$ cat src/rtl/lpc_stream_arbiter.sv
// rtl/lpc_stream_arbiter.sv - frame-level round-robin arbiter in front of lpc_encoder
// Grants the encoder to one channel per frame and tags coded output with its channel.
module lpc_stream_arbiter #(
  parameter int NUM_CH    = 4,
  parameter int CH_W      = 2,
  parameter int TAG_DEPTH = 4
) (
  input  logic                 ACLK,
  input  logic                 ARESET_N,
  input  logic [NUM_CH-1:0]    CH_EN,
  input  logic [NUM_CH*16-1:0] S_DATA,
  input  logic [NUM_CH-1:0]    S_VALID,
  input  logic [NUM_CH-1:0]    S_LAST,
  output logic [NUM_CH-1:0]    S_READY,
  output logic [15:0]          ENC_SOURCE,
  output logic                 ENC_VALID,
  output logic                 ENC_LAST,
  input  logic                 ENC_READY,
  input  logic [79:0]          ENC_CODED,
  input  logic                 ENC_OUT_VALID,
  input  logic                 ENC_OUT_LAST,
  output logic                 ENC_T_READY,
  output logic [79:0]          M_CODED,
  output logic                 M_VALID,
  output logic                 M_LAST,
  output logic [CH_W-1:0]      M_CH,
  input  logic                 M_READY,
  output logic                 BUSY
);

  localparam int TP_W  = $clog2(TAG_DEPTH);
  localparam int CNT_W = TP_W + 1;

  typedef enum logic {ST_IDLE, ST_STREAM} state_t;

  state_t           state_q, state_d;
  logic [CH_W-1:0]  grant_q, grant_d;
  logic [CH_W-1:0]  ptr_q, ptr_d;

  logic [CH_W-1:0]  tag_mem_q [TAG_DEPTH];
  logic [TP_W-1:0]  wr_ptr_q, rd_ptr_q;
  logic [CNT_W-1:0] count_q;

  logic [15:0]      s_data_arr [NUM_CH];
  logic [NUM_CH-1:0] elig;
  logic             tag_empty, tag_has_space, push, pop, any_elig;
  logic [CH_W-1:0]  pick, cand;

  function automatic logic [CH_W-1:0] ch_add(input logic [CH_W-1:0] base, input int unsigned off);
    return CH_W'((32'(base) + off) % 32'(NUM_CH));
  endfunction

  for (genvar i = 0; i < NUM_CH; i++) begin : g_unpack
    assign s_data_arr[i] = S_DATA[16*i +: 16];
  end

  assign tag_empty     = (count_q == '0);
  assign tag_has_space = (count_q < CNT_W'(TAG_DEPTH));
  assign elig          = S_VALID & CH_EN & {NUM_CH{tag_has_space}};

  // The tag is pushed on the very edge the last sample is accepted, so the
  // tag is always ahead of the coded word the encoder produces for it.
  assign push = (state_q == ST_STREAM) & S_VALID[grant_q] & ENC_READY & S_LAST[grant_q];
  assign pop  = ENC_OUT_VALID & ENC_T_READY & ENC_OUT_LAST;

  // Scan downward so the lowest offset from ptr_q overrides and wins.
  always_comb begin
    any_elig = 1'b0;
    pick     = '0;
    cand     = '0;
    for (int k = NUM_CH - 1; k >= 0; k--) begin
      cand = ch_add(ptr_q, 32'(k));
      if (elig[cand]) begin
        any_elig = 1'b1;
        pick     = cand;
      end
    end
  end

  always_ff @(posedge ACLK or negedge ARESET_N) begin
    if (!ARESET_N) begin
      state_q <= ST_IDLE;
      grant_q <= '0;
      ptr_q   <= '0;
    end else begin
      state_q <= state_d;
      grant_q <= grant_d;
      ptr_q   <= ptr_d;
    end
  end

  always_comb begin
    state_d = state_q;
    grant_d = grant_q;
    ptr_d   = ptr_q;
    case (state_q)
      ST_IDLE: begin
        if (any_elig) begin
          state_d = ST_STREAM;
          grant_d = pick;
          ptr_d   = ch_add(pick, 32'd1);
        end
      end
      ST_STREAM: begin
        if (push) state_d = ST_IDLE;
      end
      default: state_d = ST_IDLE;
    endcase
  end

  always_comb begin
    S_READY    = '0;
    ENC_SOURCE = '0;
    ENC_VALID  = 1'b0;
    ENC_LAST   = 1'b0;
    BUSY       = 1'b0;
    if (state_q == ST_STREAM) begin
      ENC_SOURCE       = s_data_arr[grant_q];
      ENC_VALID        = S_VALID[grant_q];
      ENC_LAST         = S_LAST[grant_q];
      S_READY[grant_q] = ENC_READY;
      BUSY             = 1'b1;
    end
  end

  // An empty tag FIFO with coded data pending is a protocol violation: stall it.
  assign M_CODED     = ENC_CODED;
  assign M_LAST      = ENC_OUT_LAST;
  assign M_VALID     = ENC_OUT_VALID & ~tag_empty;
  assign ENC_T_READY = M_READY & ~tag_empty;
  assign M_CH        = tag_empty ? '0 : tag_mem_q[rd_ptr_q];

  always_ff @(posedge ACLK or negedge ARESET_N) begin
    if (!ARESET_N) begin
      wr_ptr_q <= '0;
      rd_ptr_q <= '0;
      count_q  <= '0;
      for (int i = 0; i < TAG_DEPTH; i++) tag_mem_q[i] <= '0;
    end else begin
      if (push) begin
        tag_mem_q[wr_ptr_q] <= grant_q;
        wr_ptr_q            <= wr_ptr_q + 1'b1;
      end
      if (pop) rd_ptr_q <= rd_ptr_q + 1'b1;
      case ({push, pop})
        2'b10:   count_q <= count_q + 1'b1;
        2'b01:   count_q <= count_q - 1'b1;
        default: count_q <= count_q;
      endcase
    end
  end

endmodule

$ cat config.mk
export PLATFORM = asap7
export DESIGN_NAME = lpc_stream_arbiter
export DESIGN_NICKNAME = d
export VERILOG_FILES = /design/src/rtl/lpc_stream_arbiter.sv
export SDC_FILE = /design/constraint.sdc
export NUM_CORES = 1
export LEC_CHECK = 0
export BUFFER_PORTS_ARGS = -buffer_cell BUFx4_ASAP7_75t_R
export CORE_MARGIN = 1
export CORE_UTILIZATION = 43
export CORNER = BC
export DETAILED_ROUTE_END_ITERATION = 8
export PLACE_DENSITY = 0.88
export SYNTH_ARGS = -nofsm -noshare
export SYNTH_HDL_FRONTEND = slang
export SYNTH_SLANG_ARGS = --single-unit
$ cat constraint.sdc
# times in ps, capacitances in fF
create_clock -name ACLK -period 400 [get_ports ACLK]
set_clock_uncertainty 10 [all_clocks]
set_input_delay 80 -clock ACLK [delete_from_list [all_inputs] [get_ports ACLK]]
set_output_delay 80 -clock ACLK [all_outputs]
set_load 2 [all_outputs]
Yosys cells after proc, flatten, opt, wreduce, memory -nomap -nowiden
Cells that the tools add are included.
{"block": "totals", "register_bits": 20, "input_bits": 162}
{"block": "op_classes", "n_addsub": 8, "magnitude_cmp": 11, "n_eq_ne": 2, "muxes": 41, "bitwise": 15, "reduce_logical": 5}
{"operator": "16-bit 2-to-1 mux", "count": 3}
{"operator": "16-bit binary-select mux with 2-bit select", "count": 1}
{"operator": "1-bit 2-to-1 mux", "count": 16}
{"operator": "2-bit 2-to-1 mux", "count": 8}
{"operator": "2-bit by 3-bit less-than comparator with 1-bit output, second input constant", "count": 5}
{"operator": "4-bit bitwise AND", "count": 3}
{"operator": "1-bit binary-select mux with 2-bit select", "count": 6}
{"operator": "3-bit greater-or-equal comparator, second input constant", "count": 3}
{"operator": "2-bit inverter with 3-bit output", "count": 3}
{"operator": "2-bit by 1-bit adder with 2-bit output, second input constant", "count": 4}
{"operator": "8-bit bitwise mux", "count": 1}
{"operator": "1-bit bitwise AND", "count": 7}
{"operator": "3-bit case mux with 2 select lines", "count": 1}
{"operator": "2-bit adder, second input constant", "count": 2}
{"operator": "2-bit binary-select mux with 2-bit select", "count": 1}
{"operator": "2-bit demux with 2-bit select", "count": 1}
{"operator": "4-bit 2-to-1 mux", "count": 1}
{"operator": "3-bit by 1-bit adder with 3-bit output, second input constant", "count": 1}
{"operator": "3-bit logical NOT", "count": 1}
{"operator": "3-bit by 1-bit less-than comparator with 1-bit output, second input constant", "count": 1}
{"operator": "3-bit less-than comparator, second input constant", "count": 1}
{"operator": "3-bit by 1-bit subtractor with 3-bit output, second input constant", "count": 1}
{"operator": "1-bit demux with 2-bit select", "count": 1}
{"operator": "2-bit by 1-bit == test with 1-bit output, second input constant", "count": 1}
{"operator": "other kinds (7)", "count": 9}

Depth between registers and ports, before layout
Gate-level depths: netlist of run 1.
{"block": "logic_depth", "ltp_word": 10, "mapped_depth": 8, "ltp_nobuf": 6}

Worst setup path after synthesis of run 1
OpenSTA, ideal clock, no wires.
{"block": "synth_path", "path_type": "reg-to-output", "startpoint": "register grant_q[0]", "endpoint": "output ENC_SOURCE[0]", "t_arrival_ps": 193.5, "slack_ps": 116.5, "path_stages_with_launch": 8, "path_cell_list": "DFFASRHQNx1 BUFx6f BUFx2 INVx1 BUFx2 BUFx2 AO21x1 OA211x2"}
{"block": "synth_via", "elab_chain_cells": 5}
{"element": "from (decl)", "line_no": "37", "rtl": "logic [CH_W-1:0] grant_q, grant_d;"}
{"element": "from (signal assigned)", "line_no": "87", "rtl": "grant_q <= grant_d;"}
{"element": "2-bit inverter with 3-bit output (not written as such)", "line_no": "118", "rtl": "ENC_SOURCE = s_data_arr[grant_q];"}
{"element": "16-bit binary-select mux with 2-bit select", "line_no": "118"}
{"element": "16-bit 2-to-1 mux (not written as such) (2 in a row)", "line_no": "118"}
{"element": "16-bit 2-to-1 mux", "line_no": "117", "rtl": "if (state_q == ST_STREAM) begin"}
{"element": "to (decl)", "line_no": "15", "rtl": "output logic [15:0] ENC_SOURCE,"}
Every way passes these cells. The select of a mux whose other input is x is not followed.

Worst setup path in the final report of run 1
{"block": "layout_path", "startpoint": "register grant_q[0]", "endpoint": "output ENC_SOURCE[8]"}
Same word-level chain as after synthesis.

==> results.toml, run 1 <==
[layout]
drive_gt1_share_pct = 58.07
diodes = 0
multi_input_area_um2 = 20.30
fillCellCount = 405
fin_nets = 547
area_growth_pct = 19.21
finalInstanceArea_um2 = 43.33
regArea_um2 = 7.582

[timing]
finalHoldViolations = 0
rsz0062_at_grt = "no"
whs_ps = 30.62
period_minus_slack_ps = 357.8
tns_ps = 0
worst_pin_slew_ps = 90.85
timing.fmax_ghz = 2.795
setup_viol = 0
slew_violations = 0
maxSlewHeadroom_pct = 71.61
fin_crit_sh_pct = 89.46

[drt]
wl_m4_um = 169
drc = 0
dr_wl_m3_um = 312
ant_nets = 0
viasPerCell = 6.571
highest_layer = "M6"
num_vias = 2957
drt_pre_antenna_iters = 4
wl_um = 802
wl_per_cell_um = 1.782
m2Wirelength_um = 239
drt_iter0_markers = 55

[synth]
syn_inst = 349
synth_cell_types = 31
netlist_area_um2 = 36.35
avgSynthCellArea_um2 = 0.1041
yosys.area.top_type = "DFFASRHQNx1"
synthFlopType = "DFFASRHQNx1"
synthTopCellsByArea = "DFFASRHQNx1 21%, BUFx2 19%, AND2x2 10%"
synth_top_area_share_pct = 20.86
yosys_warnings = 1
synth_seq_cells = 20
synthMostInstantiatedCell = "BUFx2"
yosysSeqAreaShare_pct = 20.86
synth_common_cells = "97 x BUFx2, 42 x AND2x2, 37 x AO21x1"
async_flop_share_pct = 100.0

[setup_path]
critPathCaptureType = "output port"
worstSetupStartpointType = "register"
path_max_fanout = 45
cp.arrival_ps = 268
crit_type = "register to output port"
critPathRequiredTime_ps = 310

[place]
dp_hpwl_um = 658.4
numPortBuffers = 109
routabilityCongestion = 0.5518
placed_cell_area_um2 = 43.04

[hold_path]
worstHoldPathType = "register to register"

[clock_network]
cts_sinks = 20
cts_max_level = 1
insertion_delay_ps = 35
cts_buffers = 3
path_clk_slew_ps = 27
cts.path.max_buffers = 2
post-cts-setup-buffers = 0
ctsHoldBuffers = 0
cts_resized = 0
cts_tree = "built"
cts-root-buf = "BUFx2"

[floorplanning]
num_io_pins = 270
core_um2 = 81.31
die_x_um = 11.19
num_rows = 33
initial_core_util_pct = 44.70
die_area_um2 = 125.3
die_h_um = 11.19

[global_route]
overflow = 0
grt_pass1_vias = 2853
grtUsageTotal_pct = 7.760
grt_pass1_wl_um = 1295
grt_start_max_net_pins = 46

[outcome]
status = "completed"

[job]
cap_violations = 0

[power]
ir_drop_mv = 3.998
p_leak_nw = 27.72
p_per_area_mw_per_mm2 = 19890
layer usage:
metal  up-vias  GRT usage [%]
M1        1126              -
M2        1402          14.23
M3         231          13.19
M4         160          7.370
M5          38          2.765
M6           0          1.915
M7           -              0
worst paths after layout:
check                                endpoint          from  cells past startpoint  slack [ps]
worst max-delay path            ENC_SOURCE[8]    grant_q[0]                      7          42
min in group asynchronous         rd_ptr_q[1]      ARESET_N                      1          35
max in group asynchronous         wr_ptr_q[1]      ARESET_N                      1         331
worst max register to register   tag_mem_q[0]    grant_q[1]                      7         103
worst min register to register   tag_mem_q[6]  tag_mem_q[6]                      1          31
worst min-delay path             tag_mem_q[6]  tag_mem_q[6]                      1          31
area by class of cell:
| cell class | count | share of cell area [%] |
|---|---|---|
| Clock inverter | 1 | 0.1682 |
| Sequential cell | 20 | 17.50 |
| Timing Repair Buffer | 112 | 26.28 |
| Clock buffer | 3 | 0.5047 |
| Inverter | 22 | 2.254 |
| Multi-Input combinational cell | 206 | 46.84 |
| Tap cell | 66 | 4.441 |
| Tie cell | 20 | 2.019 |
kinds of logic after synthesis:
group                  after synthesis  share of synthesized area (%)
AND/OR/NAND/NOR                    115                          28.72
XOR/XNOR                             8                          3.570
AO/OA/AOI/OAI                       83                          23.55
flip-flops                          20                          20.86
buffers and inverters              122                          23.18
other                                1                         0.1203
worst max-delay path, stage by stage (launching register included):
cell         delay [ps]
DFFASRHQNx1          43
BUFx3                34
INVx1                12
BUFx3                29
AO21x1               27
OR2x2                16
OA211x2              25
BUFx4                20
layout by cell type (no fill, tap or decap):
master	count
TIEHIx1	20
AOI21x1	4
INVx1	21
AOI211x1	1
OA211x2	25
AND5x1	1
AO21x1	37
NOR3x1	1
OAI21x1	2
BUFx3	3
OR3x2	4
BUFx2	3
OA21x2	11
NAND3x1	1
NOR2x1	9
DFFASRHQNx1	20
AND2x2	42
OR5x1	1
NAND2x1	18
INVx3	1
AND3x1	9
OAI22x1	1
OR4x1	3
INVx2	1
XNOR2x1	1
AO221x1	1
BUFx4	109
OR3x1	4
AO32x1	1
XNOR2x2	7
AND4x1	5
OR2x2	17
registers in the layout (all words and copies together), names as in the netlist:
name	count
rd_ptr_q	2
count_q	3
grant_q	2
ptr_q	2
tag_mem_q	8
state_q	1
wr_ptr_q	2
where the power goes:
group | leakage (nW) | internal [mW] | switching, mW
registers | 2.42 | 0.131 | 0.0521
clock network | 0.179 | 0.0117 | 0.0246
logic | 25.1 | 0.382 | 0.261
total | 27.7 | 0.524 | 0.338
metrics by stage:
step	util [%]	total power, mW	instances	setup WS (ps)
6_report	53.29	0.8619	450	42.16
4_1_cts	53.29	0.8640	450	52.65
5_1_grt	53.29	0.8971	450	32.15
3_3_place_gp	52.93	0.8225	446	95.68
3_5_place_dp	52.93	0.8290	446	95.16
2_1_floorplan	-	0.6951	368	116.5
(Power assumes the default switching activity.)
==> run 2, diff against run 1 <==
--- a/config.mk
+++ b/config.mk
@@ -5,7 +5,7 @@
 export SDC_FILE = /design/constraint.sdc
 export NUM_CORES = 1
 export LEC_CHECK = 0
-export BUFFER_PORTS_ARGS = -buffer_cell BUFx4_ASAP7_75t_R
+export BUFFER_PORTS_ARGS = -buffer_cell BUFx2_ASAP7_75t_R
 export CORE_MARGIN = 1
 export CORE_UTILIZATION = 43
 export CORNER = BC
==> results.toml, run 2 (synthesis results as in run 1) <==
[outcome]
status = "completed"

[timing]
worst_pin_slew_ps = 154.0
timing.fmax_ghz = 3.031
tns_ps = 0
period_minus_slack_ps = 329.9
rsz0062_at_grt = "no"
finalHoldViolations = 0
fin_crit_sh_pct = 82.48
setup_viol = 0
slew_violations = 0
maxSlewHeadroom_pct = 51.88

[place]
routabilityCongestion = 0.5383
dpl.cell_count = 446
dp_hpwl_um = 686.3
numPortBuffers = 109

[clock_network]
cts_tree = "built"
cts_max_level = 1
post-cts-setup-buffers = 0
cts_buffers = 3
ctsHoldBuffers = 0
cts_resized = 0
insertion_delay_ps = 35
path_clk_slew_ps = 28
cts-root-buf = "BUFx2"
cts_sinks = 20
cts.path.max_buffers = 2

[power]
p_int_uw = 470.5
combPwrFrac_pct = 72.9
clock_power_share_pct = 4.5
p_sw_uw = 338.6
p_sw_share_pct = 41.85
ir_drop_mv = 4.176
p_seq_share_pct = 22.6
p_leak_nw = 24.22
p_per_area_mw_per_mm2 = 20150

[global_route]
overflow = 0
grt_pass1_wl_um = 1269
grt_start_max_net_pins = 45
grtUsageTotal_pct = 7.647
grt_pass1_vias = 2846

[setup_path]
path_max_fanout = 33
crit_path_top_delay_cell = "INVx1"
critPathCaptureType = "output port"
cp.arrival_ps = 240
critPathRequiredTime_ps = 310
crit_type = "register to output port"
worstSetupStartpointType = "register"
path_cells = "INVx1, AO21x1, OR2x2, OA211x2, BUFx2"
slowest_delay_ps = 57

[layout]
final_common_cell = "BUFx2"
largest_register = "tag_mem_q"
fin_nets = 547
diodes = 0
top_regs = "tag_mem_q: 8 flops, count_q: 3 flops"
layout_common_cells = "112 x BUFx2, 42 x AND2x2, 37 x AO21x1, 25 x OA211x2, 21 x INVx1"
largest_reg_flops = 8
final_cells = 450
drive_gt1_share_pct = 58.07
area_growth_pct = 10.47

[drt]
ant_nets = 0
drc = 0
drt_iter0_markers = 68
viasPerCell = 6.538
wl_um = 808
wl_per_cell_um = 1.796
drt_pre_antenna_iters = 4
num_vias = 2942

[floorplanning]
num_rows = 33
die_h_um = 11.19
die_area_um2 = 125.3
die_x_um = 11.19
num_io_pins = 270
initial_core_util_pct = 44.70
core_um2 = 81.31

[hold_path]
worstHoldPathType = "register to register"

[job]
cap_violations = 0
run 2: cell types whose count changed in the layout (fill, tap and decap cells not counted):
cell | previous run | this run
BUFx2 | 3 | 112
BUFx4 | 109 | 0
run 2: final timing paths:
path,from,to,slack [ps],depth (start not counted)
worst max-delay path,grant_q[0],ENC_SOURCE[10],70,5
worst min-delay path,tag_mem_q[6],tag_mem_q[6],30,1
worst max register to register,grant_q[1],tag_mem_q[3],106,7
worst min register to register,tag_mem_q[6],tag_mem_q[6],30,1
max in group asynchronous,ARESET_N,tag_mem_q[3],325,1
min in group asynchronous,ARESET_N,rd_ptr_q[0],38,1
run 2: routing by layer:
metal / wire (um) / part of all wire, % / vias to the layer above / track usage [%]
M6: 15 / 1.9 / 2 / 1.915
M5: 62 / 7.7 / 38 / 2.664
M3: 321 / 40 / 228 / 13.37
M2: 249 / 31 / 1390 / 14.33
M7: 0 / 0 / - / 0
M1: - / - / 1127 / -
M4: 159 / 20 / 157 / 6.494
run 2: layout make-up:
type,count,area (um^2)
timing repair buffer,112,8.209
clock inverter,1,0.07290
fill,424,41.16
tie,20,0.8748
sequential,20,7.582
inverter,22,0.9769
clock buffer,3,0.2187
multi-input combinational,206,20.30
tap,66,1.925
run 2: power groups by stage:
stage | registers (mW) | clock network, mW | logic, mW
global route | 0.187 | 0.0384 | 0.616
detailed placement | 0.186 | 0 | 0.591
global placement | 0.184 | 0 | 0.585
floorplan | 0.162 | 0 | 0.533
CTS | 0.183 | 0.0364 | 0.593
finish | 0.183 | 0.0365 | 0.590
run 2: metrics by stage:
stage	power, mW	util, %	cell area, um^2	hold slack [ps]	worst slack, ps
after CTS	0.8122	49.38	40.15	30.68	73.62
after global placement	0.7689	49.02	39.86	30.26	116.2
after global routing	0.8409	49.38	40.15	31.91	61.14
final	0.8092	49.38	40.15	30.29	70.07
after detailed placement	0.7769	49.02	39.86	30.13	112.7
after floorplan	0.6951	-	37.18	28.45	116.5
run 2: worst max-delay path: cells and delay by family (launching register included):
kind | cells | cell delay, ps
AND/OR/NAND/NOR | 1 | 16
buffers and inverters | 2 | 73
flip-flops | 1 | 47
AO/OA/AOI/OAI | 2 | 60
==> run 3, diff against run 2 <==
--- a/config.mk
+++ b/config.mk
@@ -7,10 +7,10 @@
 export LEC_CHECK = 0
 export BUFFER_PORTS_ARGS = -buffer_cell BUFx2_ASAP7_75t_R
 export CORE_MARGIN = 1
-export CORE_UTILIZATION = 43
+export CORE_UTILIZATION = 36
 export CORNER = BC
 export DETAILED_ROUTE_END_ITERATION = 8
-export PLACE_DENSITY = 0.88
+export PLACE_DENSITY = 0.79
 export SYNTH_ARGS = -nofsm -noshare
 export SYNTH_HDL_FRONTEND = slang
 export SYNTH_SLANG_ARGS = --single-unit
==> constraint.sdc (replaced) <==
# times in ps, capacitances in fF
create_clock -name ACLK -period 270 [get_ports ACLK]
set_clock_uncertainty 10 [all_clocks]
set_input_delay 54 -clock ACLK [delete_from_list [all_inputs] [get_ports ACLK]]
set_output_delay 54 -clock ACLK [all_outputs]
set_load 2 [all_outputs]
==> results.toml, run 3 (synthesis results as in run 1) <==
[drt]
wl_m4_um = 150
m2Wirelength_um = 268
wl_per_cell_um = 1.894
dr_wl_m3_um = 375
ant_nets = 0
drt_pre_antenna_iters = 4
viasPerCell = 6.521
drt_iter0_markers = 66
num_vias = 3065
wl_um = 890
drc = 0

[clock_network]
cts_max_level = 1
insertion_delay_ps = 35
cts_tree = "built"
cts.path.max_buffers = 2
ctsHoldBuffers = 0
cts_buffers = 3
cts-root-buf = "BUFx2"
cts_sinks = 20
path_clk_slew_ps = 27

[power]
ir_drop_mv = 5.166
finalPower_mw = 1.331
p_leak_nw = 27.26
p_per_area_mw_per_mm2 = 31190

[timing]
fin_crit_sh_pct = 100.5
setup_viol = 9
setup_ws_ps = -1.256
period_minus_slack_ps = 271.3
rsz0062_at_grt = "yes"
whs_ps = 13.14
tns_ps = -7.604
maxSlewHeadroom_pct = 79.25
timing.fmax_ghz = 3.687
worst_pin_slew_ps = 66.41
finalHoldViolations = 0
slew_violations = 0

[setup_path]
path_cells = "BUFx6f, BUFx12f, AND2x4, AO21x1, OR2x2, OA211x2, BUFx6f"
slowest_delay_ps = 50
worstSetupStartpointType = "register"
path_max_fanout = 8
r2r_cells = 8
crit_path_top_delay_cell = "DFFASRHQNx1"
critPathRequiredTime_ps = 206
cp.depth = 7
crit_family = "flip-flops"
critPathCaptureType = "output port"
cp.arrival_ps = 207
cp.buffers_inverters = 3
crit_type = "register to output port"
crit_top_cell = "BUFx6f"

[floorplanning]
die_h_um = 12.05
num_io_pins = 270
initial_core_util_pct = 37.43
core_um2 = 97.10
die_area_um2 = 145.2
die_x_um = 12.05
num_rows = 36

[layout]
final_common_cell = "BUFx2"
fin_nets = 561
largest_register = "tag_mem_q"
diodes = 0
area_growth_pct = 17.41
drive_gt1_share_pct = 60.05
top_regs = "tag_mem_q: 8 flops, count_q: 3 flops"
layout_common_cells = "99 x BUFx2, 37 x AO21x1, 34 x AND2x2, 25 x OA211x2, 24 x BUFx3"
largest_reg_flops = 8

[place]
numPortBuffers = 109
routabilityCongestion = 0.5501
dp_hpwl_um = 711.7
dp_slack_ps = 18.13

[global_route]
grt_pass1_vias = 3040
grt_pass1_wl_um = 1388
grt_start_max_net_pins = 21
grtUsageTotal_pct = 7.126
overflow = 0

[outcome]
violations = "negative setup slack"
status = "complete, but fails checks"

[hold_path]
worstHoldPathType = "input pin to async pin"

[job]
cap_violations = 0
[run 3: changes by cell type in the layout (fill, tap and decap cells not counted), sizes merged]
| cell | delta |
|---|---|
| BUF | +14 |
[run 3: per-stage QoR]
stage	instances	instance area (um^2)	util, %
floorplan	368	37.18	-
global placement	459	40.77	41.98
detailed placement	459	40.77	41.98
CTS	469	41.96	43.21
global route	470	42.68	43.95
finish	470	42.68	43.95
[run 3: final timing paths]
path | from | end | slack (ps)
min in group ACLK | tag_mem_q[6] | tag_mem_q[6] | 32
setup reg to reg | grant_q[0] | tag_mem_q[0] | 13
setup / recovery | grant_q[0] | ENC_SOURCE[14] | -1
max in group asynchronous | ARESET_N | tag_mem_q[0] | 222
hold reg to reg | tag_mem_q[6] | tag_mem_q[6] | 32
hold / removal | ARESET_N | rd_ptr_q[0] | 13
[run 3: what timing repair did]
action | in CTS | in global routing
setup endpoints to repair | 16 | 22
cloned | 3 | 1
resized for setup | 18 | 13
pin swaps | 0 | 6
setup buffers | 3 | 0
[run 3: per-layer routing]
layer | share of wire [%] | global-route usage [%] | up-vias
M7 | 0 | 0 | -
M6 | 1.3 | 1.248 | 0
M5 | 9.4 | 3.788 | 38
M4 | 17 | 4.724 | 145
M3 | 42 | 13.37 | 243
M2 | 30 | 12.64 | 1484
M1 | - | - | 1155
[run 3: final cells by class]
cell class	instances	area (um^2)
Clock buffer	3	0.2187
Clock inverter	1	0.07290
Fill cell	528	54.43
Inverter	22	0.9914
Multi-Input combinational cell	206	20.78
Sequential cell	20	7.582
Tap cell	72	2.100
Tie cell	20	0.8748
Timing Repair Buffer	126	10.06
[run 3: power breakdown]
part / internal [mW] / total (mW) / switching (mW)
Clock: 0.0172 / 0.0538 / 0.0366
Sequential: 0.194 / 0.273 / 0.0787
Combinational: 0.583 / 1.00 / 0.421
Total: 0.794 / 1.33 / 0.537
